`config.mk`:
```
export PLATFORM = asap7
export DESIGN_NAME = kbd_scan
export DESIGN_NICKNAME = d
export VERILOG_FILES = /design/src/rtl/kbd_scan.sv
export SDC_FILE = /design/constraint.sdc
export NUM_CORES = 1
export LEC_CHECK = 0
export BUFFER_PORTS_ARGS = -buffer_cell BUFx2_ASAP7_75t_R
export CAP_MARGIN = 5
export CORE_MARGIN = 2.5
export CORE_UTILIZATION = 55
export CORNER = TC
export CTS_BUF_LIST = BUFx16f_ASAP7_75t_R
export CTS_CLUSTER_SIZE = 24
export DETAILED_ROUTE_END_ITERATION = 8
export GPL_TIMING_DRIVEN = 1
export PLACE_DENSITY = 0.71
export SLEW_MARGIN = 0
export SYNTH_ARGS = -nofsm -noshare
export SYNTH_HDL_FRONTEND = slang
export SYNTH_SLANG_ARGS = --single-unit
export TNS_END_PERCENT = 1
```
`constraint.sdc`:
```
# times in ps, capacitances in fF
create_clock -name CLK -period 975 [get_ports CLK]
set_input_delay 97.5 -clock CLK [delete_from_list [all_inputs] [get_ports CLK]]
set_output_delay 97.5 -clock CLK [all_outputs]
set_load 1 [all_outputs]
```
`src/rtl/kbd_scan.sv`:
```
// 4x4 matrix keypad scanner: drives one column low at a time, reads rows back,
// debounces whole-keypad scans and hands one key code per press to the CPU.
module kbd_scan #(
    parameter int CLK_DIV  = 1000,
    parameter int DEBOUNCE = 4
) (
    input  logic       CLK,
    input  logic       RESET,
    output logic [3:0] COL,
    input  logic [3:0] ROW,
    output logic [3:0] KEY_CODE,
    output logic       KEY_VALID,
    input  logic       KEY_ACK,
    output logic       KEY_DOWN,
    output logic       OVERRUN
);

    localparam int PW = $clog2(CLK_DIV);
    localparam int CW = $clog2(DEBOUNCE + 1);
    localparam logic [PW-1:0] PRESC_LAST = PW'(CLK_DIV - 1);
    localparam logic [CW-1:0] DEB_MAX    = CW'(DEBOUNCE);

    localparam logic [1:0] CLS_NONE  = 2'd0;
    localparam logic [1:0] CLS_KEY   = 2'd1;
    localparam logic [1:0] CLS_MULTI = 2'd2;

    // Scan result / debounce state encoding: {is_key, code}; all-zero means NONE.
    localparam logic [4:0] RES_NONE = 5'b0_0000;

    logic [3:0]    row_meta;
    logic [3:0]    row_sync;
    logic [PW-1:0] presc;
    logic          tick;
    logic [1:0]    col_idx;
    logic [1:0]    col_next;
    logic [11:0]   samp;
    logic [15:0]   scan_bits;
    logic [4:0]    ones;
    logic [3:0]    hit_code;
    logic [1:0]    cls;
    logic          scan_done;
    logic [4:0]    scan_res;
    logic [4:0]    cand;
    logic [4:0]    cand_nxt;
    logic [4:0]    stable;
    logic [4:0]    stable_nxt;
    logic [CW-1:0] cnt;
    logic [CW-1:0] cnt_nxt;
    logic          key_event;

    always_ff @(posedge CLK or posedge RESET) begin
        if (RESET) begin
            row_meta <= 4'b1111;
            row_sync <= 4'b1111;
        end else begin
            row_meta <= ROW;
            row_sync <= row_meta;
        end
    end

    assign tick     = (presc == PRESC_LAST);
    assign col_next = col_idx + 2'd1;

    // Column 3 is never stored: its rows are used live on the completing tick.
    always_ff @(posedge CLK or posedge RESET) begin
        if (RESET) begin
            presc   <= '0;
            col_idx <= 2'd0;
            COL     <= 4'b1110;
            samp    <= '0;
        end else begin
            presc <= tick ? '0 : presc + PW'(1);
            if (tick) begin
                case (col_idx)
                    2'd0:    samp[3:0]  <= ~row_sync;
                    2'd1:    samp[7:4]  <= ~row_sync;
                    2'd2:    samp[11:8] <= ~row_sync;
                    default: ;
                endcase
                col_idx <= col_next;
                COL     <= ~(4'b0001 << col_next);
            end
        end
    end

    always_comb begin
        scan_bits = '0;
        for (int r = 0; r < 4; r++) begin
            for (int c = 0; c < 3; c++) begin
                scan_bits[r*4 + c] = samp[c*4 + r];
            end
            scan_bits[r*4 + 3] = ~row_sync[r];
        end
    end

    always_comb begin
        ones     = '0;
        hit_code = '0;
        for (int i = 0; i < 16; i++) begin
            if (scan_bits[i]) begin
                ones     = ones + 5'd1;
                hit_code = 4'(i);
            end
        end
    end

    always_comb begin
        cls = CLS_MULTI;
        if (ones == 5'd0) begin
            cls = CLS_NONE;
        end else if (ones == 5'd1) begin
            cls = CLS_KEY;
        end
    end

    assign scan_done = tick && (col_idx == 2'd3);
    assign scan_res  = (cls == CLS_KEY) ? {1'b1, hit_code} : RES_NONE;

    // Multi-key scans leave the debouncer untouched so rollover cannot fake a release.
    always_comb begin
        cand_nxt   = cand;
        cnt_nxt    = cnt;
        stable_nxt = stable;
        if (scan_done && (cls != CLS_MULTI)) begin
            if (scan_res == cand) begin
                if (cnt != DEB_MAX) begin
                    cnt_nxt = cnt + CW'(1);
                end
            end else begin
                cand_nxt = scan_res;
                cnt_nxt  = CW'(1);
            end
            if ((cnt_nxt == DEB_MAX) && (cand_nxt != stable)) begin
                stable_nxt = cand_nxt;
            end
        end
    end

    assign key_event = stable_nxt[4] && (stable_nxt != stable);

    always_ff @(posedge CLK or posedge RESET) begin
        if (RESET) begin
            cand   <= RES_NONE;
            cnt    <= '0;
            stable <= RES_NONE;
        end else begin
            cand   <= cand_nxt;
            cnt    <= cnt_nxt;
            stable <= stable_nxt;
        end
    end

    // A new key outranks a simultaneous ack, so the CPU never loses a fresh press.
    always_ff @(posedge CLK or posedge RESET) begin
        if (RESET) begin
            KEY_CODE  <= 4'd0;
            KEY_VALID <= 1'b0;
            KEY_DOWN  <= 1'b0;
            OVERRUN   <= 1'b0;
        end else begin
            KEY_DOWN <= stable_nxt[4];
            if (key_event) begin
                KEY_CODE  <= stable_nxt[3:0];
                KEY_VALID <= 1'b1;
                if (KEY_ACK) begin
                    OVERRUN <= 1'b0;
                end else if (KEY_VALID) begin
                    OVERRUN <= 1'b1;
                end
            end else if (KEY_ACK) begin
                KEY_VALID <= 1'b0;
                OVERRUN   <= 1'b0;
            end
        end
    end

endmodule

```
# ---- Word level (Yosys, flattened, before mapping)
# Cells that the tools add are included.
dict set report totals {
  elab_cells 107
  inputBits 7
  out_inout_bits 11
  register_bits 56
}
dict set report op_classes {
  n_eq_ne 12
  n_mux 47
  shifts 1
  add_sub_neg 18
  reduce_logical 12
  bitwise_logic 2
}
# operator n
set ops {}
lappend ops {{$mux W5} 20}
lappend ops {{$add A5 B1 Y5 const B} 15}
lappend ops {{$mux W4} 14}
lappend ops {{$add A10 B1 Y10 const B} 1}
lappend ops {{$eq A10 B10 Y1 const B} 1}
lappend ops {{$mux W10} 1}
lappend ops {{$ne A5 B5 Y1} 2}
lappend ops {{$mux W3} 3}
lappend ops {{$not A4 Y4} 2}
lappend ops {{$reduce_and A2 Y1} 4}
lappend ops {{$mux W1} 7}
lappend ops {{$eq A5 B1 Y1 const B} 1}
lappend ops {{$eq A5 B5 Y1} 1}
lappend ops {{$logic_not A5 Y1} 1}
lappend ops {{$eq A2 B1 Y1 const B} 2}
lappend ops {{$eq A2 B2 Y1 const B} 2}
lappend ops {{$logic_and A1 B1 Y1} 4}
lappend ops {{$mux W2} 2}
lappend ops {{$reduce_bool A2 Y1} 2}
lappend ops {{$shl A1 B2 Y4 const A} 1}
lappend ops {{$add A3 B1 Y3 const B} 1}
lappend ops {{$eq A3 B3 Y1 const B} 1}
lappend ops {{$ne A3 B3 Y1 const B} 1}
lappend ops {{$add A2 B1 Y2 const B} 1}
lappend ops {{other kinds (2)} 2}

# ---- Longest topological paths before layout
# Gate-level depths: netlist of run 1.
dict set report logic_depth {
  ltp_word 47
  ltp_mapped 21
  ltp_nobuf 17
}

# ---- Worst setup path before layout of run 1
# No wires, ideal clock.
dict set report synth_path {
  path_type {flip-flop to flip-flop}
  from {reg samp[1]}
  to {reg stable[1]}
  path_slack_ps 281.9
  t_arrival_ps 674.2
  period_less_slack_ps 693.1
  setup_ps 18.8
  stages_incl_launch_ff 21
  t_required_ps 956.2
  cell_sequence {DFFASRHQNx1 > BUFx6f > XNOR2x1 > XOR2x2 > XNOR2x2 > AND2x2 > OR3x1 > OR3x1 > AO21x1 > FAx1 > INVx1 > AOI211x1 > OR4x1 > AND3x2 > OR3x1 > BUFx6f > OR4x1 > AO222x2 > BUFx6f > NAND3x2 > OA21x2}
}
dict set report synth_via {
  elab_chain_cells 35
}
# item line
set synth_lines {}
lappend synth_lines {{start, declared} 36} ;# logic [11:0] samp;
lappend synth_lines {{start signal, assigned} 75} ;# 2'd0: samp[3:0] <= ~row_sync;
lappend synth_lines {{$mux W5} 100} ;# if (scan_bits[i]) begin
lappend synth_lines {{$add A5 B1 Y5} 101} ;# ones = ones + 5'd1;
lappend synth_lines {{$mux W5} 100}
lappend synth_lines {{$add A5 B1 Y5} 101}
lappend synth_lines {{$mux W5} 100}
lappend synth_lines {{$add A5 B1 Y5} 101}
lappend synth_lines {{$mux W5} 100}
lappend synth_lines {{$add A5 B1 Y5} 101}
lappend synth_lines {{[20 not listed]} -}
lappend synth_lines {{$eq A5 B5 Y1} 125} ;# if (scan_res == cand) begin
lappend synth_lines {{$mux W5 or $mux W3 (tied branches)} 125}
lappend synth_lines {{$mux W5 or $mux W3 (tied branches)} 124} ;# if (scan_done && (cls != CLS_MULTI)) begin
lappend synth_lines {{$ne A5 B5 Y1 or $eq A3 B3 Y1 (tied branches)} 133} ;# if ((cnt_nxt == DEB_MAX) && (cand_nxt != stable)) begin
lappend synth_lines {{$logic_and A1 B1 Y1} 133}
lappend synth_lines {{$mux W5} 133}
lappend synth_lines {{$mux W5 *} 124}
lappend synth_lines {{via stable_nxt[1]} 46} ;# logic [4:0] stable_nxt;
lappend synth_lines {{end signal, assigned} 149} ;# stable <= stable_nxt;
lappend synth_lines {{end, declared} 45} ;# logic [4:0] stable;
# Mark *: on every way through the listed nets, which the timed path passes. The rest lies on a longest branch. The select of a mux whose other input is x is not followed.
# A chain may end at the register's enable or synchronous reset.

# ---- Final worst setup path of run 1
dict set report layout_path {
  from {reg samp[1]}
  to {reg KEY_CODE[3]}
}
dict set report layout_via {
  elab_chain_cells 37
}
# item line
set layout_lines {}
lappend layout_lines {{$mux W5} 100}
lappend layout_lines {{$add A5 B1 Y5} 101}
lappend layout_lines {{$mux W5} 100}
lappend layout_lines {{$add A5 B1 Y5} 101}
lappend layout_lines {{$mux W5} 100}
lappend layout_lines {{$add A5 B1 Y5} 101}
lappend layout_lines {{$mux W5} 100}
lappend layout_lines {{$add A5 B1 Y5} 101}
lappend layout_lines {{[21 not listed]} -}
lappend layout_lines {{$mux W5 or $mux W3 (tied branches)} 125}
lappend layout_lines {{$mux W5 or $mux W3 (tied branches)} 124}
lappend layout_lines {{$ne A5 B5 Y1 or $eq A3 B3 Y1 (tied branches)} 133}
lappend layout_lines {{$logic_and A1 B1 Y1} 133}
lappend layout_lines {{$mux W5} 133}
lappend layout_lines {{$mux W5 *} 124}
lappend layout_lines {{$ne A5 B5 Y1} 139} ;# assign key_event = stable_nxt[4] && (stable_nxt != stable);
lappend layout_lines {{$logic_and A1 B1 Y1} 139}
lappend layout_lines {{end signal, assigned} 163} ;# KEY_CODE <= stable_nxt[3:0];
lappend layout_lines {{end, declared} 11} ;# output logic [3:0] KEY_CODE,
# Mark *: on every way between the ends. The rest lies on a longest branch, timed or not. The select of a mux whose other input is x is not followed.

==> results of run 1 <==
==> area by class of cell <==
class | count | area share (%)
Clock buffer | 5 | 2.35
Clock inverter | 2 | 0.171
Inverter | 58 | 3.74
Multi-Input combinational cell | 333 | 54.5
Sequential cell | 55 | 30.5
Tap cell | 76 | 3.25
Tie cell | 55 | 3.52
Timing Repair Buffer | 18 | 1.94
==> worst register-to-register path, stage by stage (launching register included) <==
cell	delay, ps
DFFASRHQNx1	114
XNOR2x1	45
XOR2x2	58
XNOR2x2	43
AND2x2	25
OR3x1	33
OR3x1	30
AO21x1	25
FAx1	62
INVx1	27
AOI211x1	27
OR4x1	51
AND3x2	24
OR3x1	54
OR4x1	45
AO222x2	63
NAND3x1	48
AO21x2	34
==> through the flow <==
stage / total power, mW / utilization (%)
after global placement: 0.0637 / 61.0
after detailed placement: 0.0640 / 61.0
after floorplan: 0.0634 / -
after CTS: 0.124 / 62.6
final: 0.123 / 62.6
after global routing: 0.127 / 62.6
==> power by group through the flow <==
stage               combinational, mW  sequential, mW  clock [mW]
floorplan                      0.0221          0.0413           0
global placement               0.0217          0.0420           0
detailed placement             0.0220          0.0420           0
CTS                            0.0220          0.0412      0.0608
global route                   0.0233          0.0412      0.0628
finish                         0.0222          0.0412      0.0596
==> sequential cells by signal, summed over array words and instances, names as in the netlist <==
| register | count |
|---|---|
| KEY_CODE | 4 |
| cnt | 3 |
| presc | 10 |
| stable | 4 |
| samp | 12 |
| col_idx | 2 |
| COL | 4 |
| KEY_VALID | 1 |
| cand | 5 |
| row_meta | 4 |
| OVERRUN | 1 |
| row_sync | 4 |
| KEY_DOWN | 1 |
==> metal layers <==
metal,up-vias,GRT usage (%)
M7,-,0
M1,1705,-
M2,2434,13.7
M5,0,0.967
M4,18,1.87
M6,0,0
M3,200,9.95
==> worst paths after layout <==
| kind | startpoint | end | cells after the start |
|---|---|---|---|
| max in group asynchronous | RESET | COL[2] | 3 |
| setup / recovery | samp[1] | KEY_CODE[3] | 17 |
| setup reg to reg | samp[1] | KEY_CODE[3] | 17 |
| hold reg to reg | row_meta[2] | row_sync[2] | 1 |
| hold / removal | row_meta[2] | row_sync[2] | 1 |
| min in group asynchronous | RESET | samp[9] | 3 |
==> placed cells by master (no fill, tap or decap), types with 13 or more instances in the layout <==
master	n
AND2x2	14
TIEHIx1	55
BUFx2	17
AO21x1	21
INVx1	57
NAND2x1	33
OA21x2	31
AND3x1	34
AOI21x1	14
AND4x1	23
OR3x1	25
OR4x1	13
XNOR2x2	17
DFFASRHQNx1	55
==> cell families after synthesis <==
group	synth area share (%)
fa+ha+maj	1.48
flops	33.0
buf+inv	8.09
simple gates	27.2
xor+xnor	7.91
compound gates	22.3
other cells	0.0692
==> impl_results.md, run 1 <==
* Outcome: completed
* Pleak at 54.3 nW
* Antenna Nets Post-Route at 0
* Fmax at between 1000 and 1500 MHz
* Worst path required time at 998 ps
* Final worst slack at 148 ps
* Sw Share at 31.4%
* Die height at 15.7 µm
* Syn_area_per_cell at 0.133 µm²
* CP Max Fanout at 16
* Clk pwr share at 48.5%
* P_int at 84.4 µW
* Clock Tree Buf Depth at 2
* Flop-to-flop setup slack at approximately 150 ps
* Max-slew violation count at 0
* Largest net degree at the start of global routing at 56
* Main synth FF type: DFFASRHQNx1
* Multi-input logic area at 37.2 µm²
* CTS root buf: BUFx16f
* Max-Cap Viols at 0
* CTS tree: built
* Fin. Hold Viols at 0
* Buf+Inv Stages, Crit Path at 1
* Hold Buf Count CTS at 0
* CP Launch Type: register
* M2 WL at 471 µm
* RSZ-0062 raised after global routing: false
* RePlAce Congestion at roughly 0.57
* Clock sinks at 55
* Synth area leaders: DFFASRHQNx1 (33%), OA21x2 (5.0%), AND3x1 (4.7%), NAND2x1 (4.6%), XNOR2x2 (4.3%)
* Hold Path Class: register to register
* Post-CTS setup buffer count at 0
* Fillcell total at around 610
* CORE AREA at between 100 and 150 µm²
* Peak VDD IR at 1060 µV
* Wire length on M3 at 519 µm
* Max Used Layer: M5
* Placement Cell Area at 66.6 µm²
* Slew HR at 43.8%
* Post-CTS Resized at 0
* M4 routed WL at roughly 100 µm
* Clock Latency Late Sink at 43 ps
* Most frequent cell on the critical path: OR3x1
* Cell Count, Final, Fillers Out at roughly 600
* IO Port Bufs at 17
* Post-route cell area at 68.3 µm²
* Initial Utilization at 57.9%
* CP max stage delay at ~110 ps
* HPWL Detailed at approximately 840 µm
* Pre-antenna DRT Iters at 4
* Pre-CTS setup slack at around 160 ps
* FFs w/ async S/R, synth at 100%
* Synth area leader: DFFASRHQNx1
* FF/Latch Area at 20.8 µm²
* Final net count at 535
* Warnings, synthesis at 1
* Diodes inserted at 0
* Slowest-stage cell, CP: DFFASRHQNx1
* Layout area overhead at 8.00%
* DRT iter0 DRCs at 164
* Final TNS setup at 0 ps
* Most instantiated cells after synthesis: INVx1 (58), DFFASRHQNx1 (55), AND3x1 (34)
* Final-report setup violation count at 0
* All-layer global routing usage at 5.43%
* CP Class: register to register
* Cells along the critical path: XNOR2x1 -> XOR2x2 -> XNOR2x2 -> AND2x2 -> OR3x1 -> OR3x1 -> AO21x1 -> FAx1 -> INVx1 -> AOI211x1 -> OR4x1 -> AND3x2 -> OR3x1 -> OR4x1 -> AO222x2 -> NAND3x1 -> AO21x2
* First-pass GRT wire length at ~1.9 mm
* Die Wd at 15.7 µm
* Comb power frac at 18.1%
* Layout cell share with drive strength beyond 1 at 26.8%
* Netlist Area Pre-Place at about 63 µm²
* Post-synth top area share at 33.0%
* Sequential element share of the synthesized area at about 33%
* Die ar. at 247 µm²
* Reg clk slew, reported paths at 14 ps
* NetSw at 38.6 µW
* CP Data Arrival Time at between 800 and 900 ps
* FF+latch count, synth at 55
* Total grt overflow at 0
* Via count at 4357
* Reg power frac at 33.5%
* Final wirelength at 1.10 mm
* Most frequent cell after synthesis: INVx1
* Number of remaining DRC errors at 0
* Hold WS at between 40 and 50 ps
* Period Utilization, post-route at 84.8%
* Vias in the first global route at 3952
* Routed WL per cell at roughly 1.8 µm
* Count of cell types in the netlist at 48
* Post-Synthesis Cells at 476
* Core Rows at 38
* # H-tree levels at 2
* Vias per cell at 7.24
* Post-Place Cells at 595
* Crit path max-delay family: simple AND/OR/NAND/NOR gates
* Worst-Margin Slew at 180 ps
* Crit. End Element: register
* Final Skew at approximately 3.6 ps
* Pwr Density at 1800 nW/µm²
* Post-layout min period at 827 ps
* Num CTS Buffers at 5
* I/O pins at 18
Note: power is estimated with default switching activity, not from simulation.
==> run 2, diff against run 1 <==
- PLACE_DENSITY: 0.71 -> 0.74
- clock period: 975 -> 690 ps (I/O delays scaled with it)
==> run 2 against run 1 <==
Compared with the run above: clock-buffer cell count unchanged; register-to-register slack worse by 140 ps; global-route usage up 0.12 points; wire length up 3.9%; via count up 6.5%; fmax up 22%; clock power up 42%; clock skew up 0.70 ps; die area unchanged; sequential power up 40%; worst setup slack worse by 140 ps; hold slack worse by 19 ps; largest power group unchanged.
==> impl_results.md, run 2 (same netlist as run 1, synthesis figures left out) <==
* Vias in the first global route at 4215 (+6.7%)
* Clock sinks at 55 (unchanged)
* Fin. Hold Viols at 0 (unchanged)
* M2 WL at 455 µm (-3.4%)
* RePlAce Congestion at 0.568 (-1.2%)
* Num CTS Buffers at 5 (unchanged)
* Cell Count, Final, Fillers Out at 649 (+7.8%)
* RSZ-0062 raised after global routing: true
* Routed WL per cell at 1.76 µm (-3.6%)
* Clock Tree Buf Depth at 2 (unchanged)
* Hold Path Class: primary input to register
* Final-report setup violation count at 0 (unchanged)
* Pleak at 63.3 nW (+17%)
* Final core utilization at 66.9% (+4.3 points)
* Pre-CTS setup slack at -6.90 ps (-163 ps)
* Placement Cell Area at 70.0 µm² (+5.1%)
* Post-layout min period at 679 ps (-148 ps)
* Max-Cap Viols at 0 (unchanged)
* Core Rows at 38 (unchanged)
* CP Data Arrival Time at 704 ps (-146 ps)
* Fmax at 1470 MHz (+22%)
* Reg clk slew, reported paths at 13 ps (about the same)
* Final worst slack at 10.8 ps (-137 ps)
* CORE AREA at 109 µm² (unchanged)
* Clock Latency Late Sink at 43 ps (about the same)
* Outcome: completed
* CTS tree: built
* Worst-Margin Slew at 189 ps (+9.64 ps)
* Pwr Density at 2450 nW/µm² (+36%)
* Post-Place Cells at 631 (+6.1%)
* Max-slew violation count at 0 (unchanged)
* All-layer global routing usage at 5.55% (+0.12 points)
* Most frequent cells in the layout: INVx1 (58), DFFASRHQNx1 (55), TIEHIx1 (55), BUFx3 (39), AND3x1 (34)
* CP Launch Type: register
* CP Class: register to register
* IO Port Bufs at 17 (unchanged)
* Vias per cell at 7.15 (-1.2%)
* CP Max Fanout at 14 (-2)
* Largest regs: samp: 12 flops, presc: 10 flops, cand: 5 flops
* Number of remaining DRC errors at 0 (unchanged)
* Commonest non-fill, non-tap cell in the layout: INVx1
* Final TNS setup at 0 ps (unchanged)
* Hold WS at 27.0 ps (-19.5 ps)
* Crit. End Element: register
* Largest net degree at the start of global routing at 56 (unchanged)
* Die height at 15.7 µm (unchanged)
* Peak VDD IR at 1660 µV (+57%)
* Die ar. at 247 µm² (unchanged)
* Worst Reg-to-Reg Cells at 19 (+2)
* Max Used Layer: M5
* Total power at 179 µW (+46%)
* Hold Path Depth at 1 (unchanged)
* Antenna Nets Post-Route at 0 (unchanged)
* # H-tree levels at 2 (unchanged)
* Wire length on M3 at 574 µm (+11%)
* M4 routed WL at 102 µm (+4.1%)
* HPWL Detailed at 885 µm (+5.5%)
* Layout area overhead at 15.4%
* Final net count at 581 (+8.6%)
* Slew HR at 40.8% (-3.0 points)
* Total grt overflow at 0 (unchanged)
* Post-route cell area at 73.0 µm² (+6.9%)
* Worst path required time at 715 ps (-284 ps)
* Max reg flops at 12 (unchanged)
* I/O pins at 18 (unchanged)
* CTS root buf: BUFx16f
* Die Wd at 15.7 µm (unchanged)
* Largest Register: samp
* Layout cell share with drive strength beyond 1 at 33.3% (+6.5 points)
* Pre-antenna DRT Iters at 4 (unchanged)
* Via count at 4641 (+6.5%)
* Diodes inserted at 0 (unchanged)
* Period Utilization, post-route at 98.4% (+14 points)
* Final wirelength at 1.15 mm (+3.9%)
* Final Skew at 4.27 ps (+0.700 ps)
* Initial Utilization at 57.9% (unchanged)
* DRT iter0 DRCs at 118 (-28%)
* First-pass GRT wire length at 1.92 mm (+3.3%)
-- run 2: cell types whose count changed in the layout (fill, tap and decap cells not counted), sizes merged --
cell	delta
AO222	+1
BUF	+45
INV	+1
-- run 2: layout make-up --
type                       instances  area [µm²]
clock inverter                     3       0.160
timing repair buffer              63        5.60
fill                             581        36.1
tie                               55        2.41
multi-input combinational        334        37.6
inverter                          58        2.55
sequential                        55        20.8
tap                               76        2.22
clock buffer                       5        1.60
-- run 2: report_power, final --
part | switching [mW] | internal, mW | total [mW]
clock network | 0.0333 | 0.0510 | 0.0844
logic | 0.0214 | 0.0156 | 0.0370
registers | 0.000889 | 0.0568 | 0.0577
-- run 2: metal layers --
metal,global-route usage [%],up-vias
M1,-,1800
M2,13.2,2584
M3,11.1,240
M4,1.57,17
M5,1.11,0
M6,0,0
M7,0,-
-- run 2: final timing paths --
path	slack, ps	endpoint	from
worst max-delay path	11	stable[0]	samp[0]
worst min-delay path	27	row_meta[0]	ROW[0]
worst max register to register	11	stable[0]	samp[0]
worst min register to register	45	row_sync[3]	row_meta[3]
max in group asynchronous	523	row_sync[0]	RESET
min in group asynchronous	70	presc[4]	RESET
-- run 2: what timing repair did --
item	CTS	global route
resized for setup	1	7
setup endpoints to repair	11	11
hold endpoints to repair	0	0
pin swaps	3	7
hold buffers	0	0
setup buffers	3	5
cloned	1	1
-- run 2: worst max-delay path: stages, from the launching register on --
cell and delay (ps):
DFFASRHQNx1 60, BUFx6f 29, XOR2x2 33, BUFx3 25
AND3x1 23, OA21x2 25, OR4x2 56, AND4x1 24
OR4x1 43, OR2x6 30, FAx1 48, BUFx6f 29
XNOR2x2 36, AO21x1 22, OR2x2 22, OA33x2 40
AOI22x1 33, BUFx3 28, AND4x1 30, AO21x2 17
==> run 3, diff against run 2 <==
- CORE_UTILIZATION: 55 -> 46
- PLACE_DENSITY: 0.74 -> 0.64
- REMOVE_ABC_BUFFERS: unset -> 1
==> run 3 against run 2 <==
Compared with the run above: flip-flop and latch count did not move; global-route usage fell by 0.30 points; cell count rose by 1.5%; critical path type unchanged; largest cell class unchanged.
==> impl_results.md, run 3 (same netlist as run 1, synthesis figures left out) <==
* CP Data Arrival Time at 723 ps (+19 ps)
* Layout area overhead at 17.3%
* Most frequent cell on the critical path: AO21x1
* Clock Tree Buf Depth at 2 (unchanged)
* Number of remaining DRC errors at 0 (unchanged)
* Hold WS at 25.3 ps (-1.64 ps)
* Final core utilization at 56.1% (-11 points)
* Die Wd at 16.7 µm (+6.4%)
* Clock sinks at 55 (unchanged)
* Vias per cell at 7.06 (-1.3%)
* GR peak layer: M2
* Core Rows at 42 (+11%)
* Die ar. at 280 µm² (+13%)
* Final Skew at 4.83 ps (+0.555 ps)
* Final wirelength at 1.21 mm (+5.3%)
* Critical Path Source: samp[8]
* I/O pins at 18 (unchanged)
* Via count at 4653 (+0.26%)
* IO Port Bufs at 17 (unchanged)
* Peak VDD IR at 1670 µV (+1.1%)
* Worst path required time at 726 ps (+11 ps)
* HPWL Detailed at 920 µm (+4.0%)
* Outcome: completed
* RSZ-0062 raised after global routing: true
* Reg2reg start: samp[8]
* CP Launch Type: register
* Initial Utilization at 47.8% (-10 points)
* Hold Buf Count CTS at 0 (unchanged)
* Most frequent cells in the layout: INVx1 (57), DFFASRHQNx1 (55), TIEHIx1 (55), BUFx3 (39), AND3x1 (34)
* Fin. Hold Viols at 0 (unchanged)
* Final worst slack at 2.80 ps (-7.96 ps)
* All-layer global routing usage at 5.25% (-0.30 points)
* Slowest-stage cell, CP: DFFASRHQNx1
* Final-report setup violation count at 0 (unchanged)
* Layout cell share with drive strength beyond 1 at 33.6% (+0.23 points)
* RePlAce Congestion at 0.536 (-5.6%)
* Antenna Nets Post-Route at 0 (unchanged)
* # H-tree levels at 2 (unchanged)
* Pleak at 64.3 nW (+1.6%)
* Period Utilization, post-route at 99.6% (+1.2 points)
* CP Max Fanout at 8 (-6)
* Fmax at 1460 MHz (-1.2%)
* CTS root buf: BUFx16f
* Max-Cap Viols at 0 (unchanged)
* Cell Count, Final, Fillers Out at 659 (+1.5%)
* Largest Register: samp
* CORE AREA at 132 µm² (+21%)
* Vias in the first global route at 4097 (-2.8%)
* Reg clk slew, reported paths at 14 ps (about the same)
* Max reg flops at 12 (unchanged)
* Clock Latency Late Sink at 45 ps (about the same)
* Post-layout min period at 687 ps (+7.96 ps)
* M2 Use GR at 13.3% (+0.11 points)
* Fillcell total at 706 (+22%)
* Post-Place Cells at 643 (+1.9%)
* CTS tree: built
* Total grt overflow at 0 (unchanged)
* First-pass GRT wire length at 2.00 mm (+4.1%)
* Num CTS Buffers at 5 (unchanged)
* Largest regs: samp: 12 flops, presc: 10 flops, cand: 5 flops
* M3 Use GR at 9.54% (-1.5 points)
* Pre-CTS setup slack at -6.40 ps (+0.504 ps)
* Die height at 16.7 µm (+6.4%)
* Worst-Margin Slew at 175 ps (-14.3 ps)
* Crit. End Element: register
* Commonest non-fill, non-tap cell in the layout: INVx1
* Hold Path Class: primary input to register
* Final net count at 583 (+0.34%)
* Cells along the critical path: BUFx6f -> OR4x1 -> OA211x2 -> AO21x1 -> AND5x1 -> AO21x1 -> NAND2x1 -> AO21x1 -> FAx1 -> INVx1 -> OA221x2 -> BUFx3 -> OA211x2 -> OA31x2 -> AND2x2 -> AO21x1 -> AO222x2 -> NAND3x1 -> BUFx3 -> OAI22x1
* CP max stage delay at 77 ps (+16 ps)
* M4 GRT Util at 1.46% (-0.11 points)
* Max-slew violation count at 0 (unchanged)
* Diodes inserted at 0 (unchanged)
* DRT iter0 DRCs at 113 (-4.2%)
* Pwr Density at 2520 nW/µm² (+2.8%)
* Buf+Inv Stages, Crit Path at 4 (unchanged)
* Slew HR at 45.3% (+4.5 points)
* Hold Crit Start: ROW[0]
* Routed WL per cell at 1.83 µm (+3.7%)
* Crit path max-delay family: compound AO/OA/AOI/OAI gates
* Pre-antenna DRT Iters at 4 (unchanged)
* Largest net degree at the start of global routing at 56 (unchanged)
* CP Class: register to register
-- run 3: worst reg2reg max path, stage delays in order (launching register included) --
cell,delay (ps)
DFFASRHQNx1,77
BUFx6f,30
OR4x1,38
OA211x2,39
AO21x1,27
AND5x1,29
AO21x1,26
NAND2x1,11
AO21x1,23
FAx1,44
INVx1,24
OA221x2,33
BUFx3,24
OA211x2,32
OA31x2,43
AND2x2,33
AO21x1,25
AO222x2,58
NAND3x1,27
BUFx3,26
OAI22x1,12
-- run 3: final cells by class --
| class | count | area [µm²] | share of cell area (%) |
|---|---|---|---|
| inverters | 58 | 2.55 | 3.44 |
| multi-input cells | 334 | 37.7 | 50.8 |
| repair buffers | 65 | 5.89 | 7.94 |
| clock buffers | 5 | 1.60 | 2.16 |
| flip-flops and latches | 55 | 20.8 | 28.1 |
| well taps | 84 | 2.45 | 3.30 |
| tie cells | 55 | 2.41 | 3.24 |
| clock inverters | 3 | 0.744 | 1.00 |
-- run 3: worst paths after layout --
check	endpoint	slack (ps)	cells after the start
setup reg to reg	OVERRUN	3	20
setup / recovery	OVERRUN	3	20
hold reg to reg	row_sync[2]	47	1
max in group asynchronous	COL[1]	528	3
min in group asynchronous	cnt[0]	75	3
hold / removal	row_meta[0]	25	1
-- run 3: what timing repair did --
action / in CTS / in global routing
hold endpoints to repair: 0 / 0
setup buffers: 2 / 4
cloned: 1 / 1
setup endpoints to repair: 10 / 12
pin swaps: 2 / 6
resized for setup: 2 / 3
-- run 3: metrics by stage --
| step | TNS [ps] | instance area [µm²] | power [mW] |
|---|---|---|---|
| floorplan | -829 | 63.0 | 0.0867 |
| global placement | 0 | 70.7 | 0.0928 |
| CTS | 0 | 73.6 | 0.187 |
| detailed placement | -48.1 | 70.7 | 0.0930 |
| finish | 0 | 74.2 | 0.187 |
| global route | -199 | 74.2 | 0.194 |
-- run 3: layer usage --
metal	vias up	routed length, µm
M3	248	567
M2	2585	515
M5	0	20
M4	15	101
M1	1805	-
M6	0	0
M7	-	0
-- run 3: power breakdown --
part / leakage (nW) / total [mW] / internal [mW] / switching (mW)
clock network: 2.95 / 0.0919 / 0.0531 / 0.0388
logic: 53.1 / 0.0375 / 0.0158 / 0.0217
registers: 8.24 / 0.0577 / 0.0567 / 0.000917
